This design was run with modified .lib files in place of the original ASAP7 PDK's. Gate delays, capacitances and power were changed (see the excerpt below), so these are not the results of the original ASAP7. The PDK's .lef, .gds and wire RC files are unchanged.

--- src/rtl/uart_loopback_top.sv ---
// UART 8N1 echo: a receiver feeds each well-framed byte to a transmitter,
// with a one-byte holding buffer between them. Single clock domain.
`timescale 1ns/1ps
module uart_loopback_top #(
  parameter int unsigned CLK_FREQ_HZ  = 50_000_000,
  parameter int unsigned BAUD_RATE    = 115200,
  parameter int unsigned CLKS_PER_BIT = CLK_FREQ_HZ / BAUD_RATE
) (
  input  logic sys_clk,
  input  logic sys_rst,
  input  logic uart_rx,
  output logic uart_tx
);

  localparam int unsigned HALF_BIT = CLKS_PER_BIT / 2;
  localparam int unsigned CNT_W    = (CLKS_PER_BIT > 1) ? $clog2(CLKS_PER_BIT) : 1;
  localparam logic [CNT_W-1:0] BIT_LAST  = CNT_W'(CLKS_PER_BIT - 1);
  localparam logic [CNT_W-1:0] HALF_LAST = CNT_W'(HALF_BIT - 1);

  typedef enum logic [2:0] {RX_IDLE, RX_START, RX_DATA, RX_STOP, RX_WAIT} rx_state_t;
  typedef enum logic [1:0] {TX_IDLE, TX_START, TX_DATA, TX_STOP} tx_state_t;

  logic rx_meta, rx_sync;

  rx_state_t        rx_state, rx_state_n;
  logic [CNT_W-1:0] rx_cnt, rx_cnt_n;
  logic [3:0]       rx_bit, rx_bit_n;
  logic [7:0]       rx_shift, rx_shift_n;
  logic             rx_valid;

  tx_state_t        tx_state, tx_state_n;
  logic [CNT_W-1:0] tx_cnt, tx_cnt_n;
  logic [3:0]       tx_bit, tx_bit_n;
  logic [7:0]       tx_shift, tx_shift_n;
  logic             buf_full, buf_full_n;
  logic [7:0]       buf_data, buf_data_n;
  logic             uart_tx_n;

  // Synchronizer resets to the idle level so reset itself never looks like a start bit
  always_ff @(posedge sys_clk) begin
    if (sys_rst) begin
      rx_meta <= 1'b1;
      rx_sync <= 1'b1;
    end else begin
      rx_meta <= uart_rx;
      rx_sync <= rx_meta;
    end
  end

  always_ff @(posedge sys_clk) begin
    if (sys_rst) begin
      rx_state <= RX_IDLE;
      rx_cnt   <= '0;
      rx_bit   <= '0;
      rx_shift <= '0;
    end else begin
      rx_state <= rx_state_n;
      rx_cnt   <= rx_cnt_n;
      rx_bit   <= rx_bit_n;
      rx_shift <= rx_shift_n;
    end
  end

  always_comb begin
    rx_state_n = rx_state;
    rx_cnt_n   = rx_cnt + 1'b1;
    rx_bit_n   = rx_bit;
    rx_shift_n = rx_shift;
    rx_valid   = 1'b0;
    unique case (rx_state)
      RX_IDLE: begin
        rx_cnt_n = '0;
        rx_bit_n = '0;
        if (!rx_sync) rx_state_n = RX_START;
      end
      RX_START: begin
        if (rx_cnt == HALF_LAST) begin
          rx_cnt_n   = '0;
          rx_state_n = rx_sync ? RX_IDLE : RX_DATA;
        end
      end
      RX_DATA: begin
        if (rx_cnt == BIT_LAST) begin
          rx_cnt_n   = '0;
          rx_shift_n = {rx_sync, rx_shift[7:1]};
          rx_bit_n   = rx_bit + 1'b1;
          if (rx_bit == 4'd7) rx_state_n = RX_STOP;
        end
      end
      RX_STOP: begin
        if (rx_cnt == BIT_LAST) begin
          rx_cnt_n = '0;
          if (rx_sync) begin
            rx_valid   = 1'b1;
            rx_state_n = RX_IDLE;
          end else begin
            rx_state_n = RX_WAIT;
          end
        end
      end
      RX_WAIT: begin
        rx_cnt_n = '0;
        if (rx_sync) rx_state_n = RX_IDLE;
      end
      default: rx_state_n = RX_IDLE;
    endcase
  end

  always_ff @(posedge sys_clk) begin
    if (sys_rst) begin
      tx_state <= TX_IDLE;
      tx_cnt   <= '0;
      tx_bit   <= '0;
      tx_shift <= '0;
      buf_full <= 1'b0;
      buf_data <= '0;
      uart_tx  <= 1'b1;
    end else begin
      tx_state <= tx_state_n;
      tx_cnt   <= tx_cnt_n;
      tx_bit   <= tx_bit_n;
      tx_shift <= tx_shift_n;
      buf_full <= buf_full_n;
      buf_data <= buf_data_n;
      uart_tx  <= uart_tx_n;
    end
  end

  always_comb begin
    tx_state_n = tx_state;
    tx_cnt_n   = tx_cnt + 1'b1;
    tx_bit_n   = tx_bit;
    tx_shift_n = tx_shift;
    buf_full_n = buf_full;
    buf_data_n = buf_data;
    uart_tx_n  = 1'b1;
    unique case (tx_state)
      TX_IDLE: begin
        tx_cnt_n = '0;
        tx_bit_n = '0;
        // A buffered byte is older than one arriving now, so it goes first
        if (buf_full) begin
          tx_shift_n = buf_data;
          buf_full_n = 1'b0;
          tx_state_n = TX_START;
        end else if (rx_valid) begin
          tx_shift_n = rx_shift;
          tx_state_n = TX_START;
        end
      end
      TX_START: begin
        if (tx_cnt == BIT_LAST) begin
          tx_cnt_n   = '0;
          tx_state_n = TX_DATA;
        end
      end
      TX_DATA: begin
        if (tx_cnt == BIT_LAST) begin
          tx_cnt_n   = '0;
          tx_shift_n = {1'b0, tx_shift[7:1]};
          tx_bit_n   = tx_bit + 1'b1;
          if (tx_bit == 4'd7) tx_state_n = TX_STOP;
        end
      end
      TX_STOP: begin
        if (tx_cnt == BIT_LAST) begin
          tx_cnt_n   = '0;
          tx_state_n = TX_IDLE;
        end
      end
      default: tx_state_n = TX_IDLE;
    endcase

    // Byte not taken directly by an idle transmitter parks in the buffer if there is room
    if (rx_valid && !(tx_state == TX_IDLE && !buf_full) && !buf_full_n) begin
      buf_full_n = 1'b1;
      buf_data_n = rx_shift;
    end

    unique case (tx_state_n)
      TX_START: uart_tx_n = 1'b0;
      TX_DATA:  uart_tx_n = tx_shift_n[0];
      default:  uart_tx_n = 1'b1;
    endcase
  end

endmodule

--- config.mk ---
export PLATFORM = asap7
export DESIGN_NAME = uart_loopback_top
export DESIGN_NICKNAME = d
export VERILOG_FILES = /design/src/rtl/uart_loopback_top.sv
export SDC_FILE = /design/constraint.sdc
export NUM_CORES = 1
export LEC_CHECK = 0
export ABC_AREA = 1
export BC_NLDM_LIB_FILES = /design/modified/asap7sc7p5t_AO_RVT_FF_nldm_211120.lib /design/modified/asap7sc7p5t_INVBUF_RVT_FF_nldm_220122.lib /design/modified/asap7sc7p5t_OA_RVT_FF_nldm_211120.lib /design/modified/asap7sc7p5t_SIMPLE_RVT_FF_nldm_211120.lib /design/modified/asap7sc7p5t_SEQ_RVT_FF_nldm_220123.lib
export BUFFER_PORTS_ARGS = -buffer_cell BUFx2_ASAP7_75t_R
export CAP_MARGIN = 20
export CORE_MARGIN = 0.5
export CORE_UTILIZATION = 40
export CORNER = BC
export DETAILED_ROUTE_END_ITERATION = 6
export HOLD_SLACK_MARGIN = 8.0
export PLACE_DENSITY = 0.69
export SYNTH_ARGS = -nofsm -noshare
export SYNTH_HDL_FRONTEND = slang
export SYNTH_SLANG_ARGS = --single-unit
--- constraint.sdc ---
# times in ps, capacitances in fF
create_clock -name sys_clk -period 250 [get_ports sys_clk]
set_input_delay 25 -clock sys_clk [delete_from_list [all_inputs] [get_ports sys_clk]]
set_output_delay 25 -clock sys_clk [all_outputs]
set_load 2 [all_outputs]
--- asap7_excerpts/config.mk ---
# From asap7/config.mk (excerpt)
# The design's config.mk overrides what is set with ?=.
export DONT_USE_CELLS          = *x1p*_ASAP7* *xp*_ASAP7*
export DONT_USE_CELLS          += SDF* ICG*
export IO_PLACER_H             ?= M4
export IO_PLACER_V             ?= M5
export MIN_ROUTING_LAYER       ?= M2
export MIN_CLK_ROUTING_LAYER   ?= M4
export MAX_ROUTING_LAYER       ?= M7
--- asap7_excerpts/tech.lef ---
# From asap7/lef/asap7_tech_1x_201209.lef (excerpt)
LAYER M2
  TYPE ROUTING ;
  DIRECTION HORIZONTAL ;
  WIDTH 0.018 ;
  PITCH 0.045 0.036 ;
END M2
LAYER M3
  TYPE ROUTING ;
  DIRECTION VERTICAL ;
  PITCH 0.036 ;
  WIDTH 0.018 ;
END M3
LAYER M4
  TYPE ROUTING ;
  DIRECTION HORIZONTAL ;
  PITCH 0.048 ;
  WIDTH 0.024 ;
END M4
LAYER M5
  TYPE ROUTING ;
  DIRECTION VERTICAL ;
  PITCH 0.048 ;
  WIDTH 0.024 ;
END M5
LAYER M6
  TYPE ROUTING ;
  DIRECTION HORIZONTAL ;
  PITCH 0.064 ;
  WIDTH 0.032 ;
END M6
LAYER M7
  TYPE ROUTING ;
  DIRECTION VERTICAL ;
  PITCH 0.064 ;
  WIDTH 0.032 ;
  TYPE ROUTING ;
  DIRECTION VERTICAL ;
END M7
# From asap7/lef/asap7sc7p5t_28_R_1x_220121a.lef (excerpt)
SITE asap7sc7p5t
  CLASS CORE ;
  SIZE 0.054 BY 0.270 ;
END asap7sc7p5t
--- asap7_excerpts/setRC.tcl ---
# From asap7/setRC.tcl (excerpt)
# Resistance in kohm and capacitance in fF, per um of wire. Final timing uses extracted values instead.
set_layer_rc -layer M2 -resistance 4.62311E-02 -capacitance 1.84542E-01
set_layer_rc -layer M3 -resistance 3.63251E-02 -capacitance 1.53955E-01
set_layer_rc -layer M4 -resistance 2.03083E-02 -capacitance 1.89434E-01
set_layer_rc -layer M5 -resistance 1.93005E-02 -capacitance 1.71593E-01
set_layer_rc -layer M6 -resistance 1.18619E-02 -capacitance 1.76146E-01
set_layer_rc -layer M7 -resistance 1.25311E-02 -capacitance 1.47030E-01
set_wire_rc -signal -resistance 3.23151E-02 -capacitance 1.73323E-01
set_wire_rc -clock -resistance 5.13971E-02 -capacitance 1.44549E-01
--- asap7_excerpts/modified/cells.lib ---
/* modified .lib: these are not the original PDK's values */
/* Excerpt of the modified library that the flow read. Cells: for some kinds of gate, the type with
   the most total area after synthesis of run 1. It also covers part of the worst setup path after
   layout of run 1. Some of that path's arcs have their delay table, with only the index points near
   the path's slews and loads. Where several tables fit an arc's edges, the slowest sets its delay;
   tables that set no delay on this path are left out. The other tables are samples, cut to their
   first index points. All files have the units and conditions of the first. Everything else is left
   out. */
/* /design/modified/asap7sc7p5t_AO_RVT_FF_nldm_211120.lib (modified) */
library (asap7sc7p5t_AO_RVT_FF_nldm_211120) {
  delay_model : table_lookup;
  capacitive_load_unit (1,ff);
  leakage_power_unit : "1pW";
  time_unit : "1ps";
  voltage_unit : "1V";
  nom_voltage : 0.77;
  lu_table_template (delay_template_7x7_x1) {
    variable_1 : input_net_transition;
    variable_2 : total_output_net_capacitance;
  }
  cell (AOI21x1_ASAP7_75t_R) {
    area : 0.11664;
    leakage_power () {
      value : 101.799;
    }
    pin (Y) {
      direction : output;
      function : "(!A1 * !B) + (!A2 * !B)";
      timing () {
        related_pin : "B";
        timing_sense : negative_unate;
        timing_type : combinational;
        when : "(A1 * !A2)";
        cell_rise (delay_template_7x7_x1) {
          index_1 ("10, 20");
          index_2 ("0.72, 1.44");
          values ( \
            "14.7427, 17.869", \
            "18.6542, 22.5832" \
          );
        }
      }
    }
    pin (A1) {
      direction : input;
      capacitance : 1.1902;
      rise_capacitance : 1.17435;
      fall_capacitance : 1.1902;
    }
    pin (A2) {
      direction : input;
      capacitance : 1.04618;
      rise_capacitance : 1.04529;
      fall_capacitance : 1.04618;
    }
    pin (B) {
      direction : input;
      capacitance : 1.19196;
      rise_capacitance : 1.19196;
      fall_capacitance : 1.18956;
    }
  }
}
/* /design/modified/asap7sc7p5t_INVBUF_RVT_FF_nldm_220122.lib (modified) */
library (asap7sc7p5t_INVBUF_RVT_FF_nldm_211120) {
  lu_table_template (delay_template_7x7_x1) {
    variable_1 : input_net_transition;
    variable_2 : total_output_net_capacitance;
  }
  cell (BUFx6f_ASAP7_75t_R) {
    area : 0.1458;
    leakage_power () {
      value : 281.804;
    }
    pin (Y) {
      direction : output;
      function : "A";
      timing () {
        related_pin : "A";
        timing_sense : positive_unate;
        timing_type : combinational;
        cell_rise (delay_template_7x7_x1) {
          index_1 ("10, 20, 40");
          index_2 ("5.76, 11.52, 23.04");
          values ( \
            "25.4237, 30.5488, 40.0405", \
            "29.9202, 35.0675, 44.6167", \
            "36.1173, 41.3936, 50.9395" \
          );
        }
      }
    }
    pin (A) {
      direction : input;
      capacitance : 1.25317;
      rise_capacitance : 1.25317;
      fall_capacitance : 1.24984;
    }
  }
  cell (INVx1_ASAP7_75t_R) {
    area : 0.04374;
    leakage_power () {
      value : 36.5301;
    }
    pin (Y) {
      direction : output;
      function : "!A";
    }
    pin (A) {
      direction : input;
      capacitance : 0.635856;
      rise_capacitance : 0.635821;
      fall_capacitance : 0.635856;
    }
  }
  cell (INVx2_ASAP7_75t_R) {
    area : 0.05832;
    pin (Y) {
      direction : output;
      function : "!A";
      timing () {
        related_pin : "A";
        timing_sense : negative_unate;
        timing_type : combinational;
        cell_fall (delay_template_7x7_x1) {
          index_1 ("20, 40");
          index_2 ("1.44, 2.88");
          values ( \
            "7.8009, 10.9287", \
            "9.78989, 14.0169" \
          );
        }
      }
    }
    pin (A) {
      direction : input;
      capacitance : 1.22802;
      rise_capacitance : 1.22713;
      fall_capacitance : 1.22802;
    }
  }
}
/* /design/modified/asap7sc7p5t_OA_RVT_FF_nldm_211120.lib (modified) */
library (asap7sc7p5t_OA_RVT_FF_nldm_211120) {
  lu_table_template (delay_template_7x7_x1) {
    variable_1 : input_net_transition;
    variable_2 : total_output_net_capacitance;
  }
  power_lut_template (power_template_7x7_x1) {
    variable_1 : input_transition_time;
    variable_2 : total_output_net_capacitance;
  }
  cell (OAI21x1_ASAP7_75t_R) {
    area : 0.11664;
    leakage_power () {
      value : 108.974;
    }
    pin (Y) {
      direction : output;
      function : "(!A1 * !A2) + (!B)";
      timing () {
        related_pin : "A2";
        timing_sense : negative_unate;
        timing_type : combinational;
        cell_fall (delay_template_7x7_x1) {
          index_1 ("20, 40");
          index_2 ("0.72, 1.44, 2.88");
          values ( \
            "8.19825, 9.95112, 13.0988", \
            "9.96503, 12.1303, 15.8551" \
          );
        }
      }
      internal_power () {
        related_pin : "B";
        when : "(!A1 * A2)";
        rise_power (power_template_7x7_x1) {
          index_1 ("5, 10");
          index_2 ("0.72, 1.44");
          values ( \
            "0.268999, 0.2742", \
            "0.262767, 0.265906" \
          );
        }
      }
    }
    pin (A1) {
      direction : input;
      capacitance : 1.36313;
      rise_capacitance : 1.36313;
      fall_capacitance : 1.34741;
    }
    pin (A2) {
      direction : input;
      capacitance : 1.18681;
      rise_capacitance : 1.18537;
      fall_capacitance : 1.18681;
    }
    pin (B) {
      direction : input;
      capacitance : 1.51678;
      rise_capacitance : 1.5161;
      fall_capacitance : 1.51678;
    }
  }
}
/* /design/modified/asap7sc7p5t_SIMPLE_RVT_FF_nldm_211120.lib (modified) */
library (asap7sc7p5t_SIMPLE_RVT_FF_nldm_250407) {
  lu_table_template (delay_template_7x7) {
    variable_1 : input_net_transition;
    variable_2 : total_output_net_capacitance;
  }
  power_lut_template (power_template_7x7) {
    variable_1 : input_transition_time;
    variable_2 : total_output_net_capacitance;
  }
  cell (AND3x1_ASAP7_75t_R) {
    area : 0.08748;
    cell_leakage_power : 69.6409;
    leakage_power () {
      value : 69.6409;
    }
    pin (Y) {
      direction : output;
      function : "(A * B * C)";
      timing () {
        related_pin : "A";
        timing_sense : positive_unate;
        timing_type : combinational;
        cell_rise (delay_template_7x7) {
          index_1 ("5, 10");
          index_2 ("0.72, 1.44, 2.88");
          values ( \
            "19.0809, 22.1821, 27.4775", \
            "20.6021, 23.686, 28.9732" \
          );
        }
      }
    }
    pin (A) {
      direction : input;
      capacitance : 0.685988;
      rise_capacitance : 0.685043;
      fall_capacitance : 0.685988;
    }
    pin (B) {
      direction : input;
      capacitance : 0.643069;
      rise_capacitance : 0.643069;
      fall_capacitance : 0.63134;
    }
    pin (C) {
      direction : input;
      capacitance : 0.677688;
      rise_capacitance : 0.677688;
      fall_capacitance : 0.665152;
    }
  }
  cell (NAND2x1_ASAP7_75t_R) {
    area : 0.08748;
    cell_leakage_power : 59.1485;
    leakage_power () {
      value : 59.1485;
    }
    pin (Y) {
      direction : output;
      function : "(!A) + (!B)";
      timing () {
        related_pin : "B";
        timing_sense : negative_unate;
        timing_type : combinational;
        cell_rise (delay_template_7x7) {
          index_1 ("5, 10, 20, 40");
          index_2 ("0.72, 1.44");
          values ( \
            "7.03946, 9.39266", \
            "8.81837, 11.2055", \
            "11.3522, 14.5092", \
            "15.0626, 19.1987" \
          );
        }
      }
      internal_power () {
        related_pin : "B";
        rise_power (power_template_7x7) {
          index_1 ("5, 10, 20");
          index_2 ("0.72, 1.44, 2.88");
          values ( \
            "0.246042, 0.269004, 0.290013", \
            "0.224405, 0.244327, 0.267498", \
            "0.216756, 0.228674, 0.244662" \
          );
        }
      }
    }
    pin (A) {
      direction : input;
      capacitance : 1.18688;
      rise_capacitance : 1.18688;
      fall_capacitance : 1.14984;
    }
    pin (B) {
      direction : input;
      capacitance : 1.1886;
      rise_capacitance : 1.18683;
      fall_capacitance : 1.1886;
    }
  }
  cell (NOR2x1_ASAP7_75t_R) {
    area : 0.08748;
    cell_leakage_power : 68.8093;
    leakage_power () {
      value : 68.8093;
    }
    pin (Y) {
      direction : output;
      function : "(!A * !B)";
      timing () {
        related_pin : "B";
        timing_sense : negative_unate;
        timing_type : combinational;
        cell_fall (delay_template_7x7) {
          index_1 ("20, 40, 80");
          index_2 ("1.44, 2.88, 5.76");
          values ( \
            "13.8261, 18.8885, 27.2387", \
            "17.5654, 24.209, 34.5505", \
            "22.5555, 31.2889, 44.9896" \
          );
        }
      }
    }
    pin (A) {
      direction : input;
      capacitance : 1.32912;
      rise_capacitance : 1.28436;
      fall_capacitance : 1.32912;
    }
    pin (B) {
      direction : input;
      capacitance : 1.34711;
      rise_capacitance : 1.34711;
      fall_capacitance : 1.34472;
    }
  }
  cell (OR4x1_ASAP7_75t_R) {
    area : 0.10206;
    cell_leakage_power : 89.46;
    leakage_power () {
      value : 89.46;
    }
    pin (Y) {
      direction : output;
      function : "(A) + (B) + (C) + (D)";
      timing () {
        related_pin : "A";
        timing_sense : positive_unate;
        timing_type : combinational;
        cell_rise (delay_template_7x7) {
          index_1 ("20, 40");
          index_2 ("2.88, 5.76, 11.52");
          values ( \
            "23.8604, 33.1816, 51.6417", \
            "26.8585, 36.2307, 54.7434" \
          );
        }
      }
    }
    pin (A) {
      direction : input;
      capacitance : 0.617514;
      rise_capacitance : 0.617514;
      fall_capacitance : 0.616057;
    }
    pin (B) {
      direction : input;
      capacitance : 0.576826;
      rise_capacitance : 0.566015;
      fall_capacitance : 0.576826;
    }
    pin (C) {
      direction : input;
      capacitance : 0.575594;
      rise_capacitance : 0.563686;
      fall_capacitance : 0.575594;
    }
    pin (D) {
      direction : input;
      capacitance : 0.592616;
      rise_capacitance : 0.57967;
      fall_capacitance : 0.592616;
    }
  }
  cell (XOR2x2_ASAP7_75t_R) {
    area : 0.16038;
    cell_leakage_power : 219.231;
    leakage_power () {
      value : 219.231;
    }
    pin (Y) {
      direction : output;
      function : "(A * !B) + (!A * B)";
      timing () {
        related_pin : "A";
        timing_sense : non_unate;
        timing_type : combinational;
        cell_rise (delay_template_7x7) {
          index_1 ("5, 10");
          index_2 ("1.44, 2.88, 5.76");
          values ( \
            "26.7568, 29.7514, 34.849", \
            "28.4565, 31.4558, 36.5524" \
          );
        }
      }
    }
    pin (A) {
      direction : input;
      capacitance : 1.06553;
      rise_capacitance : 0.983029;
      fall_capacitance : 1.06553;
    }
    pin (B) {
      direction : input;
      capacitance : 1.15746;
      rise_capacitance : 1.15746;
      fall_capacitance : 1.15046;
    }
  }
}
/* /design/modified/asap7sc7p5t_SEQ_RVT_FF_nldm_220123.lib (modified) */
library (asap7sc7p5t_SEQ_RVT_FF_nldm_220123) {
  lu_table_template (delay_template_7x7) {
    variable_1 : input_net_transition;
    variable_2 : total_output_net_capacitance;
  }
  power_lut_template (passive_power_template_7x1) {
    variable_1 : input_transition_time;
  }
  cell (DFFHQNx1_ASAP7_75t_R) {
    area : 0.2916;
    leakage_power () {
      value : 114.53;
    }
    pin (QN) {
      direction : output;
      function : "IQN";
      timing () {
        related_pin : "CLK";
        timing_sense : non_unate;
        timing_type : rising_edge;
        cell_rise (delay_template_7x7) {
          index_1 ("20, 40");
          index_2 ("0.72, 1.44, 2.88");
          values ( \
            "52.2905, 56.8905, 64.4056", \
            "57.4045, 62.0129, 69.5254" \
          );
        }
      }
    }
    pin (CLK) {
      direction : input;
      capacitance : 0.610752;
      rise_capacitance : 0.605415;
      fall_capacitance : 0.610752;
      internal_power () {
        when : "(!D * !QN)";
        fall_power (passive_power_template_7x1) {
          index_1 ("5, 10, 20");
          values ( \
            "0.693441, 0.687844, 0.682862" \
          );
        }
      }
    }
    pin (D) {
      direction : input;
      capacitance : 0.726979;
      rise_capacitance : 0.726979;
      fall_capacitance : 0.72453;
    }
    ff (IQN,IQNN) {
      clocked_on : "CLK";
      next_state : "!D";
    }
  }
}
Results with the modified .lib:
---- After elaboration in Yosys (flattened, before gate mapping) ----
Index checks and enable logic that the tools add are counted.
cells by class
  $add $sub $neg .......................... 4
  equality and inequality tests ........... 22
  muxes and demuxes ....................... 35
  reductions and logical operators ........ 18
operators by type and width
  operator                                                          number
  9-bit 2-to-1 mux                                                  3
  9-bit one-hot mux with 3 select lines                             1
  8-bit 2-to-1 mux                                                  3
  3-bit 2-to-1 mux                                                  7
  9-bit by 1-bit adder with 9-bit output (second input constant)    2
  9-bit == test (second input constant)                             2
  9-bit one-hot mux with 2 select lines                             1
  4-bit one-hot mux with 2 select lines                             2
  8-bit one-hot mux with 2 select lines                             1
  3-bit one-hot mux with 5 select lines                             1
  2-bit 2-to-1 mux                                                  7
  2-bit != test (second input constant)                             7
  9-bit by 8-bit == test with 1-bit output (second input constant)  1
  4-bit by 1-bit adder with 4-bit output (second input constant)    2
  4-bit by 3-bit == test with 1-bit output (second input constant)  2
  4-bit 2-to-1 mux                                                  2
  2-bit one-hot mux with 4 select lines                             1
  2-bit == test (second input constant)                             3
  3-bit by 2-bit == test with 1-bit output (second input constant)  2
  2-bit AND reduction                                               3
  6-bit AND reduction                                               1
  1-bit 2-to-1 mux                                                  5
  2-bit by 1-bit == test with 1-bit output (second input constant)  2
  2-bit nonzero test                                                2
  11 further kinds                                                  16
storage, ports and cells
  register bits ........................... 59
  input bits .............................. 3
  output and inout bits ................... 1
  word-level logic and storage cells ...... 93

---- Longest topological paths before layout ----
Gate-level depths: netlist of run 1.
  word-level depth ........................ 8
  mapped depth ............................ 10

---- Worst setup path after synthesis of run 1 ----
OpenSTA, ideal clock, no wires.
  path type ............................... flip-flop to flip-flop
  from .................................... register rx_cnt[0]
  to ...................................... register rx_shift[5]
  library setup time ...................... 21.1 ps
  data arrival time ....................... 254.3 ps
  required time ........................... 228.9 ps
  path slack .............................. -25.4 ps
  cell stages (with the launch flop) ...... 9
  buffers on the path ..................... 1
  cells stage by stage .................... DFFHQNx1 INVx2 NAND2x1 NOR2x1 NAND3x1 NOR2x2 BUFx3 NAND2x1 OA211x2
between the ends
  longest elaborated chain between the ends .. 2
ends and longest elaborated chain
  item                                  RTL line  text
  start, declared                       26        logic [CNT_W-1:0] rx_cnt, rx_cnt_n;
  start signal, assigned                58        rx_cnt <= rx_cnt_n;
  9-bit == test                         83        if (rx_cnt == BIT_LAST) begin
  2-bit AND reduction (no source line)  -
  end signal, assigned                  60        rx_shift <= rx_shift_n;
  end, declared                         28        logic [7:0] rx_shift, rx_shift_n;
No other way between the ends.
A chain may end at the register's enable or synchronous reset.

---- Worst setup path in the final report of run 1 ----
  from .................................... register rx_cnt[0]
  to ...................................... register buf_data[3]
between the ends
  longest elaborated chain between the ends .. 5
ends and longest elaborated chain
  item                            RTL line  text
  9-bit == test                   91        if (rx_cnt == BIT_LAST) begin
  1-bit 2-to-1 mux                91
  1-bit 2-to-1 mux                70        unique case (rx_state)
  1-bit logical AND (2 in a row)  175       if (rx_valid && !(tx_state == TX_IDLE && !buf_full) && !buf_full_n) begin
  end signal, assigned            124       buf_data <= buf_data_n;
  end, declared                   36        logic [7:0] buf_data, buf_data_n;
No other way between the ends.

---- Cells and area after synthesis of run 1, for the excerpt's cell types ----
instances and area
  cell type         number  area of all instances (um^2)
  DFFHQNx1          59      17.204
  NAND2x1           60      5.249
  OAI21x1           38      4.432
  INVx1             76      3.324
  NOR2x1            31      2.712
  AOI21x1           16      1.866
  AND3x1            21      1.837
  BUFx6f            5       0.729
  OR4x1             7       0.714
  XOR2x2            4       0.642
  INVx2             3       0.175
  other types (18)  76      8.427
  all cells         396     47.312

---- Cell delays on the worst setup path of the routed design of run 1 ----
Extracted parasitics: loads include the wires, and delays are computed at the effective capacitance, not at the whole load.
launch
  path type ............................... flip-flop to flip-flop
  launch clock arrival .................... 85.6 ps
arcs
  cell type  arc        transitions   wire delay to the input (ps)  input slew (ps)  fanout  output load (fF)  arc delay (ps)
  DFFHQNx1   CLK to QN  rise to rise  0.0                           30.6             2       2.14              63.2
  INVx2      A to Y     rise to fall  0.2                           30.0             2       1.96              10.1
  NAND2x1    B to Y     fall to rise  0.1                           12.8             1       1.40              11.9
  NOR2x1     B to Y     rise to fall  0.1                           20.2             2       4.68              24.0
  NAND3x1    B to Y     fall to rise  0.2                           36.5             3       3.14              29.4
  OR4x1      A to Y     rise to rise  0.5                           34.4             3       4.09              29.8
  BUFx6f     A to Y     rise to rise  0.3                           33.7             8       12.24             39.0
  OAI21x1    A2 to Y    rise to fall  3.1                           31.1             1       1.26              10.7
  AOI21x1    B to Y     fall to rise  0.1                           19.3             1       0.82              18.9
at the end point
  data arrival time ....................... 327.1 ps
  required time ........................... 319.7 ps
  path slack .............................. -7.5 ps

Results with the modified .lib:
==> results of run 1 <==
-- cell type report --
type,instances,share of cell area [%]
Multi-Input combinational cell,244,44.4
Sequential cell,59,29.5
Timing Repair Buffer,76,12.5
Inverter,80,6.30
Tap cell,80,4.00
Clock buffer,11,2.67
Clock inverter,5,0.575
-- routing by layer --
layer  share of wire [%]  vias to the layer above  track usage [%]  routed length, um
M6                     0                        0                0                  0
M5                   1.9                        0             2.37                 15
M1                     -                     1399                -                  -
M3                    50                       74             13.9                387
M7                     0                        -                0                  0
M4                   3.8                       18             1.92                 29
M2                    44                     1798             16.9                342
-- power breakdown --
group          internal, uW  switching, uW  total (uW)
logic                  93.5            174         268
registers               356           14.2         371
clock network           125            154         279
total                   575            343         918
-- state kept, by name, summed over array words and instances, names as in the netlist --
register,count
buf_data,8
rx_bit,4
rx_state,3
rx_meta,1
rx_shift,8
uart_tx,1
tx_shift,8
tx_state,2
tx_bit,4
tx_cnt,9
rx_cnt,9
rx_sync,1
buf_full,1
-- repair_timing --
action | 4_1_cts | 5_1_grt
gates cloned | 2 | 2
setup buffers | 5 | 6
endpoints found under the hold margin | 13 | 0
hold buffers | 6 | 0
resized for setup | 7 | 12
pin swaps | 12 | 19
setup endpoints to repair | 29 | 37
-- stage by stage --
stage / hold slack [ps] / area (um2) / setup WS, ps
6_report: 27.3 / 58.3 / -7.47
4_1_cts: 23.9 / 56.9 / -7.89
2_1_floorplan: 29.6 / 47.8 / -22.0
5_1_grt: 24.9 / 58.3 / -17.9
3_5_place_dp: 43.5 / 53.8 / -15.1
3_3_place_gp: 43.3 / 53.8 / -10.2
-- critical path: cells and delay by family (launching register included) --
| family | cells | cell delay (ps) |
|---|---|---|
| simple gates | 4 | 95 |
| buf+inv | 2 | 49 |
| compound gates | 2 | 30 |
| flops | 1 | 63 |
-- final timing paths --
kind	startpoint	end	cells after the start
setup / recovery	rx_cnt[0]$_SDFF_PP0_	buf_data[3]$_SDFFE_PP0P_	8
hold / removal	uart_rx	rx_meta$_SDFF_PP1_	5
setup reg to reg	rx_cnt[0]$_SDFF_PP0_	buf_data[3]$_SDFFE_PP0P_	8
hold reg to reg	rx_meta$_SDFF_PP1_	rx_sync$_SDFF_PP1_	1
-- logic make-up (layout without fill, tap and decap cells) --
group / Yosys count / count (layout) / synth area share (%)
AND/OR/NAND/NOR: 147 / 149 / 29.1
AO/OA/AOI/OAI: 89 / 90 / 21.4
XOR/XNOR: 5 / 5 / 1.69
flip-flops: 59 / 59 / 36.4
buffers and inverters: 96 / 172 / 11.4
-- cell usage in the layout (no fill, tap or decap) --
cell type	instances
AND2x2	8
AND2x4	2
AND3x1	21
AND4x1	1
AO21x1	9
AOI21x1	16
BUFx16f	2
BUFx2	9
BUFx3	53
BUFx4	9
BUFx4f	1
BUFx6f	13
DFFHQNx1	57
DFFHQNx2	2
INVx1	73
INVx2	8
INVx3	2
INVx4	1
INVx6	1
NAND2x1	53
NAND2x2	8
NAND3x1	6
NAND3x2	2
NOR2x1	31
NOR2x2	3
NOR3x1	1
OA211x2	10
OA21x2	10
OAI21x1	39
OAI22x1	6
OR2x2	3
OR3x1	3
OR4x1	7
XNOR2x2	1
XOR2x2	4
==> results by group, run 1 <==
Routing
  – Initial DRC count: 56
  – DR vias: 3289
  – DRT antenna net count: 0
  – Pre-antenna DRT Iters: 2
  – WL/cell: 1.39 um
  – Residual DRC: 0
  – Routed vias/inst: 5.93
  – Wirelength, routed: 773 um

CTS
  – CTS tree: built
  – Clock latency on the worst-skew pair: 86 ps
  – Inserted Clock Buffers: 9
  – Root Buffer: BUFx4
  – CTS sink count: 59
  – H-tree level count: 3
  – Longest Clk Path Bufs: 2
  – Clock Pin Slew Worst Setup and Hold Paths: 31 ps

Place
  – GPL Wtd Cong: 0.527
  – Dpl cells: 518
  – Port-buffer cells: 3
  – Hpwl dp: 528 um

Critical path
  – Critical path class: reg -> reg
  – CP max stage cell: DFFHQNx1
  – Peak fanout along the critical path: 8
  – Worst endpoint data arrival time: 327 ps
  – Critical path, cell by cell: INVx2 -> NAND2x1 -> NOR2x1 -> NAND3x1 -> OR4x1 -> BUFx6f -> OAI21x1 -> AOI21x1
  – Register-to-register setup slack: -7 ps
  – Req. time, crit path: 320 ps
  – CP startpoint kind: flop
  – Crit. End Element: flop
  – Crit path largest cell delay: 63 ps

Timing
  – Final setup violation count: 15
  – Tmin final: 257 ps
  – F_max: 3.88 GHz
  – Worst rel slew slack: 78.0%
  – Final setup skew: 5.47 ps
  – Fin. max-slew vios: 0
  – Final worst slack: -7.47 ps
  – Worst-Margin Slew: 70.4 ps
  – Period utilization: 103%
  – Unrepaired setup endpoints after global routing: yes
  – Final hold violations: 0
  – Setup TNS: -56.9 ps

Layout
  – Fill cell instance count of the final layout: 603
  – Utilization after layout: 50.0%
  – Area delta synth->final: 23.3%
  – Final Non-Filler Cells: 555
  – Area occupied by multi-input gates: 25.9 um2
  – Layout cell share with drive strength beyond 1: 32.0%
  – Register area: 17.2 um2
  – Final net count: 473
  – Diodes inserted: 0

Synth
  – FFs w/ async S/R, synth: 0%
  – Number of synthesized register bits: 59
  – Number of synthesis warnings: 1
  – Synthesized cell area: 47.3 um2
  – Post-Synthesis Net Count: 399
  – Count leader, synth: INVx1
  – Post-synthesis sequential area ratio: 36.4%
  – Synth area leader: DFFHQNx1
  – Largest cells by area after synthesis: DFFHQNx1 36%, NAND2x1 11%, OAI21x1 9.4%, INVx1 7.0%, NOR2x1 5.7%
  – Top_reg_cell synth: DFFHQNx1
  – Synth Area per Inst: 0.119 um2
  – Mapped Cells: 396
  – Top cell type's share of synthesized area: 36.4%
  – Top cells by count, synth: 76 x INVx1, 60 x NAND2x1, 59 x DFFHQNx1
  – Distinct cells, synth: 29

Status
  – Outcome: complete, but fails checks
  – Failing checks: setup timing

Floorplan
  – Number of core rows: 40
  – Initial core utilization: 40.6%
  – I/O Pins: 4
  – Die area: 141 um2
  – Die Height: 11.9 um
  – Die X-Extent: 11.9 um
  – Core area: 117 um2

Power and ir drop
  – VDD IR max: 8.70 mV
  – Leak: 0.0436 uW
  – Total chip power: 918 uW
  – Power per cell area: 15700 nW/um2

Global route
  – Vias in the first global route: 3094
  – Largest net degree at the start of global routing: 23
  – GRT Overall Usage: 7.16%
  – GRT overflow: 0
  – First-pass GRT wire length: 1.30 mm

Hold path
  – Hold/Removal Path Class: in -> reg

Flow run
  – Max-cap viol count: 0
No activity file was read; power rests on OpenSTA's default activity.
==> run 2, diff against run 1 <==
--- a/config.mk
+++ b/config.mk
@@ -5,7 +5,7 @@
 export SDC_FILE = /design/constraint.sdc
 export NUM_CORES = 1
 export LEC_CHECK = 0
-export ABC_AREA = 1
+export ABC_AREA = 0
 export BC_NLDM_LIB_FILES = /design/modified/asap7sc7p5t_AO_RVT_FF_nldm_211120.lib /design/modified/asap7sc7p5t_INVBUF_RVT_FF_nldm_220122.lib /design/modified/asap7sc7p5t_OA_RVT_FF_nldm_211120.lib /design/modified/asap7sc7p5t_SIMPLE_RVT_FF_nldm_211120.lib /design/modified/asap7sc7p5t_SEQ_RVT_FF_nldm_220123.lib
 export BUFFER_PORTS_ARGS = -buffer_cell BUFx2_ASAP7_75t_R
 export CAP_MARGIN = 20
Results with the modified .lib:
==> run 2 against run 1 <==
  * Count of clock-buffer cells in the layout fell by 2
  * Combinational power fell by 85%
  * Non-clock buffer count fell by 14
  * Largest power group unchanged
  * Sequential power fell by 7.0%
  * Register-to-register slack got worse by 9 ps
  * Critical endpoint is now rx_state[0]$_SDFFE_PP0P_
  * Synthesized cell count fell by 14%
  * Global-route usage barely moved
  * Cell count fell by 14%
  * Critical path depth fell by 2
  * The run still ends with setup timing unresolved
  * Hold slack got worse by 11 ps
  * Utilization fell by 1.4 points
==> results by group, run 2 <==
Routing
  – DR WL M3: 365 um
  – Initial DRC count: 84
  – WL/cell: 1.53 um
  – M2 wire length: 308 um
  – Routed vias/inst: 6.34
  – Pre-antenna DRT Iters: 4
  – DR vias: 3024
  – Wirelength, routed: 728 um
  – M4 wire length: 41 um
  – DRT antenna net count: 0
  – Residual DRC: 0

Floorplan
  – Number of core rows: 38
  – Core area: 106 um2
  – Die X-Extent: 11.4 um
  – Die area: 130 um2
  – Die Height: 11.4 um
  – Initial core utilization: 40.9%
  – I/O Pins: 4

CTS
  – Clock latency on the worst-skew pair: 85 ps
  – CTS sink count: 59
  – CTS tree: built
  – Root Buffer: BUFx2
  – Inserted Clock Buffers: 9
  – Clock Pin Slew Worst Setup and Hold Paths: 45 ps
  – Longest Clk Path Bufs: 2
  – H-tree level count: 3

Layout
  – Most common library cell in the layout ignoring fill and taps: DFFHQNx1
  – Fill cell instance count of the final layout: 522
  – Top Registers: rx_cnt: 9 flops, tx_cnt: 9 flops
  – Area delta synth->final: 18.9%
  – Diodes inserted: 0
  – Final net count: 399
  – Area occupied by multi-input gates: 23.8 um2
  – Most frequent cells in the layout: 56 x DFFHQNx1, 50 x BUFx3, 39 x INVx1, 27 x NAND2x1, 21 x OR3x1
  – Register area: 17.2 um2
  – Layout cell share with drive strength beyond 1: 41.4%
  – Final Cell Area: 51.5 um2

Synth
  – Synth area leader: DFFHQNx1
  – Largest cells by area after synthesis: DFFHQNx1 40%, NAND2x1 5.5%, OA211x2 5.1%, OR3x1 4.4%, AND3x1 4.0%
  – Distinct cells, synth: 33
  – Count leader, synth: DFFHQNx1
  – Number of synthesis warnings: 1
  – Post-Synthesis Net Count: 342
  – Number of synthesized register bits: 59
  – FFs w/ async S/R, synth: 0%
  – Synth Area per Inst: 0.128 um2
  – Top cell type's share of synthesized area: 39.7%
  – Mapped Cells: 339
  – Post-synthesis sequential area ratio: 39.7%
  – Synthesized cell area: 43.3 um2
  – Top_reg_cell synth: DFFHQNx1
  – Top cells by count, synth: 59 x DFFHQNx1, 36 x INVx1, 27 x NAND2x1

Critical path
  – Critical path class: reg -> reg
  – Peak fanout along the critical path: 5
  – Setup crit start: rx_cnt[5]$_SDFF_PP0_
  – CP startpoint kind: flop
  – Crit. End Element: flop
  – RR Startpoint: rx_cnt[5]$_SDFF_PP0_
  – Worst endpoint data arrival time: 339 ps
  – Req. time, crit path: 323 ps

Status
  – Outcome: complete, but fails checks
  – Failing checks: setup timing

Power and ir drop
  – Total chip power: 573 uW
  – VDD IR max: 5.22 mV
  – Leak: 0.0389 uW
  – Power per cell area: 11100 nW/um2

Timing
  – Unrepaired setup endpoints after global routing: yes
  – Fin. max-slew vios: 0
  – Final worst slack: -16.4 ps
  – F_max: 3.75 GHz
  – Worst-Margin Slew: 85.7 ps
  – Worst rel slew slack: 73.2%
  – Final hold slack: 16.0 ps
  – Final setup skew: 6.73 ps
  – Tmin final: 266 ps
  – Final setup violation count: 29
  – Period utilization: 107%
  – Final hold violations: 0

Global route
  – GRT Overall Usage: 7.17%
  – Vias in the first global route: 2843
  – First-pass GRT wire length: 1.25 mm
  – GRT overflow: 0
  – Largest net degree at the start of global routing: 22

Place
  – Placed Area: 48.9 um2
  – Hpwl dp: 516 um
  – GPL Wtd Cong: 0.526
  – Port-buffer cells: 3

Flow run
  – Max-cap viol count: 0

Hold path
  – Hold Crit Start: sys_rst
  – Hold/Removal Path Class: in -> reg
==> run 2: changes by cell type after synthesis, moves of 5 or more <==
cell     previous run  this run
AND2x2             10        19
OAI21x1            38         4
NOR2x1             31        16
AO21x1              9        17
INVx1              76        36
OR2x2               3        18
NAND2x1            60        27
BUFx2               5        10
AND4x1              1         6
OR3x1               3        22
AOI21x1            16         8
OA211x2            10        19
NAND3x1             8         0
==> run 2: logic make-up (layout without fill, tap and decap cells) <==
kind of cell	count (synthesis)	count (layout)	synth area share, %
AOI/OAI and AO/OA	72	72	19.4
adders and majority gates	1	1	0.303
DFF	59	59	39.7
xor gates and xnor gates	7	7	2.59
and+or+nand+nor	146	147	30.8
buffers and inverters	54	115	7.14
==> run 2: layout make-up <==
cell class	count	share of cell area, %
Clock buffer	9	1.27
Clock inverter	7	0.765
Inverter	37	3.20
Multi-Input combinational cell	227	46.2
Sequential cell	59	33.5
Tap cell	76	4.30
Timing Repair Buffer	62	10.8
==> run 2: worst max-delay path, cell delays in order (launching register included) <==
cell	delay [ps]
DFFHQNx1	69
OR2x2	27
OR5x2	49
AOI221x1	32
BUFx3	37
AND3x1	23
OA21x2	16
==> run 2: per-layer routing <==
layer / global-route usage (%) / share of wire (%) / vias to the layer above
M1: - / - / 1280
M2: 16.7 / 42 / 1624
M3: 14.3 / 50 / 104
M4: 1.99 / 5.6 / 16
M5: 2.05 / 1.6 / 0
M6: 0 / 0 / 0
M7: 0 / 0 / -
==> run 2: path summary, 6_finish.rpt <==
kind	end	slack (ps)	cells after the start
worst max-delay path	rx_state[0]$_SDFFE_PP0P_	-16	6
worst min-delay path	tx_shift[4]$_SDFFE_PP0P_	16	4
worst max register to register	rx_state[0]$_SDFFE_PP0P_	-16	6
worst min register to register	rx_sync$_SDFF_PP1_	46	1
==> run 2: power breakdown <==
part / leakage [uW] / total [uW] / switching, uW / internal, uW
Sequential: 0.00742 / 345 / 3.31 / 341
Clock: 0.000660 / 189 / 145 / 44.4
Combinational: 0.0309 / 39.6 / 23.6 / 16.0
==> run 2: timing repair <==
action / 4_1_cts / 5_1_grt
pin swaps: 22 / 18
setup endpoints to repair: 40 / 44
resized for setup: 7 / 3
setup buffers: 3 / 3
gates cloned: 1 / 0
hold buffers: 5 / 0
hold endpoints to repair: 6 / 0
==> run 2: per-stage QoR <==
| step | setup slack [ps] | util (%) | std cells | TNS (ps) |
|---|---|---|---|---|
| 6_report | -16.4 | 48.6 | 477 | -248 |
| 5_1_grt | -27.9 | 48.6 | 477 | -530 |
| 4_1_cts | -17.5 | 48.2 | 474 | -241 |
| 3_5_place_dp | -17.4 | 46.2 | 449 | -336 |
| 3_3_place_gp | -13.8 | 46.2 | 449 | -256 |
| 2_1_floorplan | -20.9 | - | 339 | -317 |
==> run 3, diff against run 2 <==
--- a/config.mk
+++ b/config.mk
@@ -15,6 +15,7 @@
 export DETAILED_ROUTE_END_ITERATION = 6
 export HOLD_SLACK_MARGIN = 8.0
 export PLACE_DENSITY = 0.69
+export RECOVER_POWER = 50
 export SYNTH_ARGS = -nofsm -noshare
 export SYNTH_HDL_FRONTEND = slang
 export SYNTH_SLANG_ARGS = --single-unit
Results with the modified .lib:
==> run 3 against run 2 <==
  * The run still ends with setup timing unresolved
  * Utilization fell by 0.096 points
  * Hold slack got worse by 1.3 ps
  * Combinational power fell by 1%
  * Global-route usage did not move
  * Critical path depth did not move
  * Critical path type unchanged
==> results by group, run 3 (same netlist as run 2, synthesis figures left out) <==
Timing
  – Period utilization: 107%
  – F_max: 3.75 GHz
  – Final setup violation count: 29
  – Setup TNS: -263 ps
  – Worst rel slew slack: 71.4%
  – Final hold violations: 0
  – Tmin final: 267 ps
  – Final setup skew: 7.03 ps
  – Fin. max-slew vios: 0
  – Worst-Margin Slew: 91.5 ps
  – Unrepaired setup endpoints after global routing: yes
  – Final worst slack: -16.7 ps

Routing
  – M4 wire length: 38 um
  – DR vias: 3028
  – Wirelength, routed: 726 um
  – M2 wire length: 310 um
  – Residual DRC: 0
  – DR WL M3: 365 um
  – WL/cell: 1.52 um
  – Pre-antenna DRT Iters: 3
  – DRT antenna net count: 0
  – Initial DRC count: 87
  – Routed vias/inst: 6.35

Place
  – Hpwl dp: 516 um
  – Dpl cells: 449
  – Port-buffer cells: 3
  – GPL Wtd Cong: 0.526

Floorplan
  – Number of core rows: 38
  – Die X-Extent: 11.4 um
  – I/O Pins: 4
  – Die Height: 11.4 um
  – Initial core utilization: 40.9%
  – Die area: 130 um2
  – Core area: 106 um2

CTS
  – Root Buffer: BUFx2
  – Clock Pin Slew Worst Setup and Hold Paths: 45 ps
  – CTS sink count: 59
  – CTS tree: built
  – Longest Clk Path Bufs: 2
  – Clock latency on the worst-skew pair: 84 ps
  – Inserted Clock Buffers: 9
  – H-tree level count: 3

Critical path
  – Setup crit start: rx_cnt[5]$_SDFF_PP0_
  – Worst reg2reg path depth: 6
  – Crit path to: rx_state[0]$_SDFFE_PP0P_
  – Critical path class: reg -> reg
  – Register-to-register setup slack: -17 ps
  – Worst endpoint data arrival time: 338 ps
  – Peak fanout along the critical path: 5
  – Req. time, crit path: 322 ps
  – Crit. End Element: flop
  – CP startpoint kind: flop
  – RR Startpoint: rx_cnt[5]$_SDFF_PP0_
  – Reg-to-Reg End: rx_state[0]$_SDFFE_PP0P_

Global route
  – Vias in the first global route: 2843
  – GRT Overall Usage: 7.17%
  – First-pass GRT wire length: 1.25 mm
  – Largest net degree at the start of global routing: 22
  – GRT overflow: 0

Layout
  – Area delta synth->final: 18.7%
  – Most frequent cells in the layout: 56 x DFFHQNx1, 48 x BUFx3, 39 x INVx1, 27 x NAND2x1, 21 x OR3x1
  – Top Registers: rx_cnt: 9 flops, tx_cnt: 9 flops
  – Most common library cell in the layout ignoring fill and taps: DFFHQNx1
  – Diodes inserted: 0
  – Layout cell share with drive strength beyond 1: 41.4%
  – Utilization after layout: 48.6%
  – Final Non-Filler Cells: 477
  – Final net count: 399

Flow run
  – Max-cap viol count: 0

Status
  – Failing checks: setup timing
  – Outcome: complete, but fails checks

Hold path
  – Hold/Removal Path Class: in -> reg

Power and ir drop
  – Power per cell area: 11100 nW/um2
  – Leak: 0.0388 uW
  – VDD IR max: 5.19 mV
  – Total chip power: 572 uW
-- run 3: power by group --
group / internal [uW] / switching, uW / leakage, uW / total, uW
clock: 44.4 / 144 / 0.000660 / 189
sequential: 341 / 3.33 / 0.00742 / 345
combinational: 15.6 / 23.6 / 0.0307 / 39.1
-- run 3: layer usage --
metal / vias to the layer above / part of all wire (%) / GRT usage [%]
M7: - / 0 / 0
M6: 0 / 0 / 0
M5: 0 / 1.7 / 2.05
M4: 15 / 5.2 / 1.99
M3: 99 / 50 / 14.3
M2: 1634 / 43 / 16.7
M1: 1280 / - / -
-- run 3: worst min-delay path by stage --
| stage | from | endpoint | slack [ps] | cells past startpoint |
|---|---|---|---|---|
| detailed placement | rx_meta$_SDFF_PP1_ | rx_sync$_SDFF_PP1_ | 43 | 1 |
| floorplan | uart_rx | rx_meta$_SDFF_PP1_ | 30 | 1 |
| global placement | rx_meta$_SDFF_PP1_ | rx_sync$_SDFF_PP1_ | 42 | 1 |
| finish | sys_rst | tx_shift[4]$_SDFFE_PP0P_ | 15 | 4 |
| global route | sys_rst | tx_shift[5]$_SDFFE_PP0P_ | 11 | 4 |
| CTS | sys_rst | tx_shift[5]$_SDFFE_PP0P_ | 16 | 4 |
-- run 3: cell type report --
cell class                      instances  area (um2)
Fill cell                             524        54.4
Multi-Input combinational cell        227        23.8
Sequential cell                        59        17.2
Timing Repair Buffer                   62        5.44
Tap cell                               76        2.22
Inverter                               37        1.65
Clock buffer                            9       0.656
Clock inverter                          7       0.394
-- run 3: timing repair --
item / CTS / global route
hold buffers: 5 / 0
gates cloned: 1 / 0
hold endpoints to repair: 6 / 0
endpoints found under the setup margin: 40 / 44
setup buffers: 3 / 3
pin swaps: 22 / 18
gates resized for setup: 7 / 3
-- run 3: worst max-delay path, stage by stage, from the launching register on --
cell	delay (ps)
DFFHQNx1	69
OR2x2	27
OR5x2	49
AOI221x1	32
BUFx3	37
AND3x1	23
OA21x2	16
-- run 3: stage by stage --
step / hold WS [ps] / setup WS, ps / cell area [um2]
2_1_floorplan: 29.6 / -20.9 / 43.8
3_3_place_gp: 42.3 / -13.8 / 48.9
3_5_place_dp: 43.0 / -17.4 / 48.9
4_1_cts: 16.3 / -17.5 / 51.0
5_1_grt: 11.3 / -27.9 / 51.4
6_report: 14.6 / -16.7 / 51.4
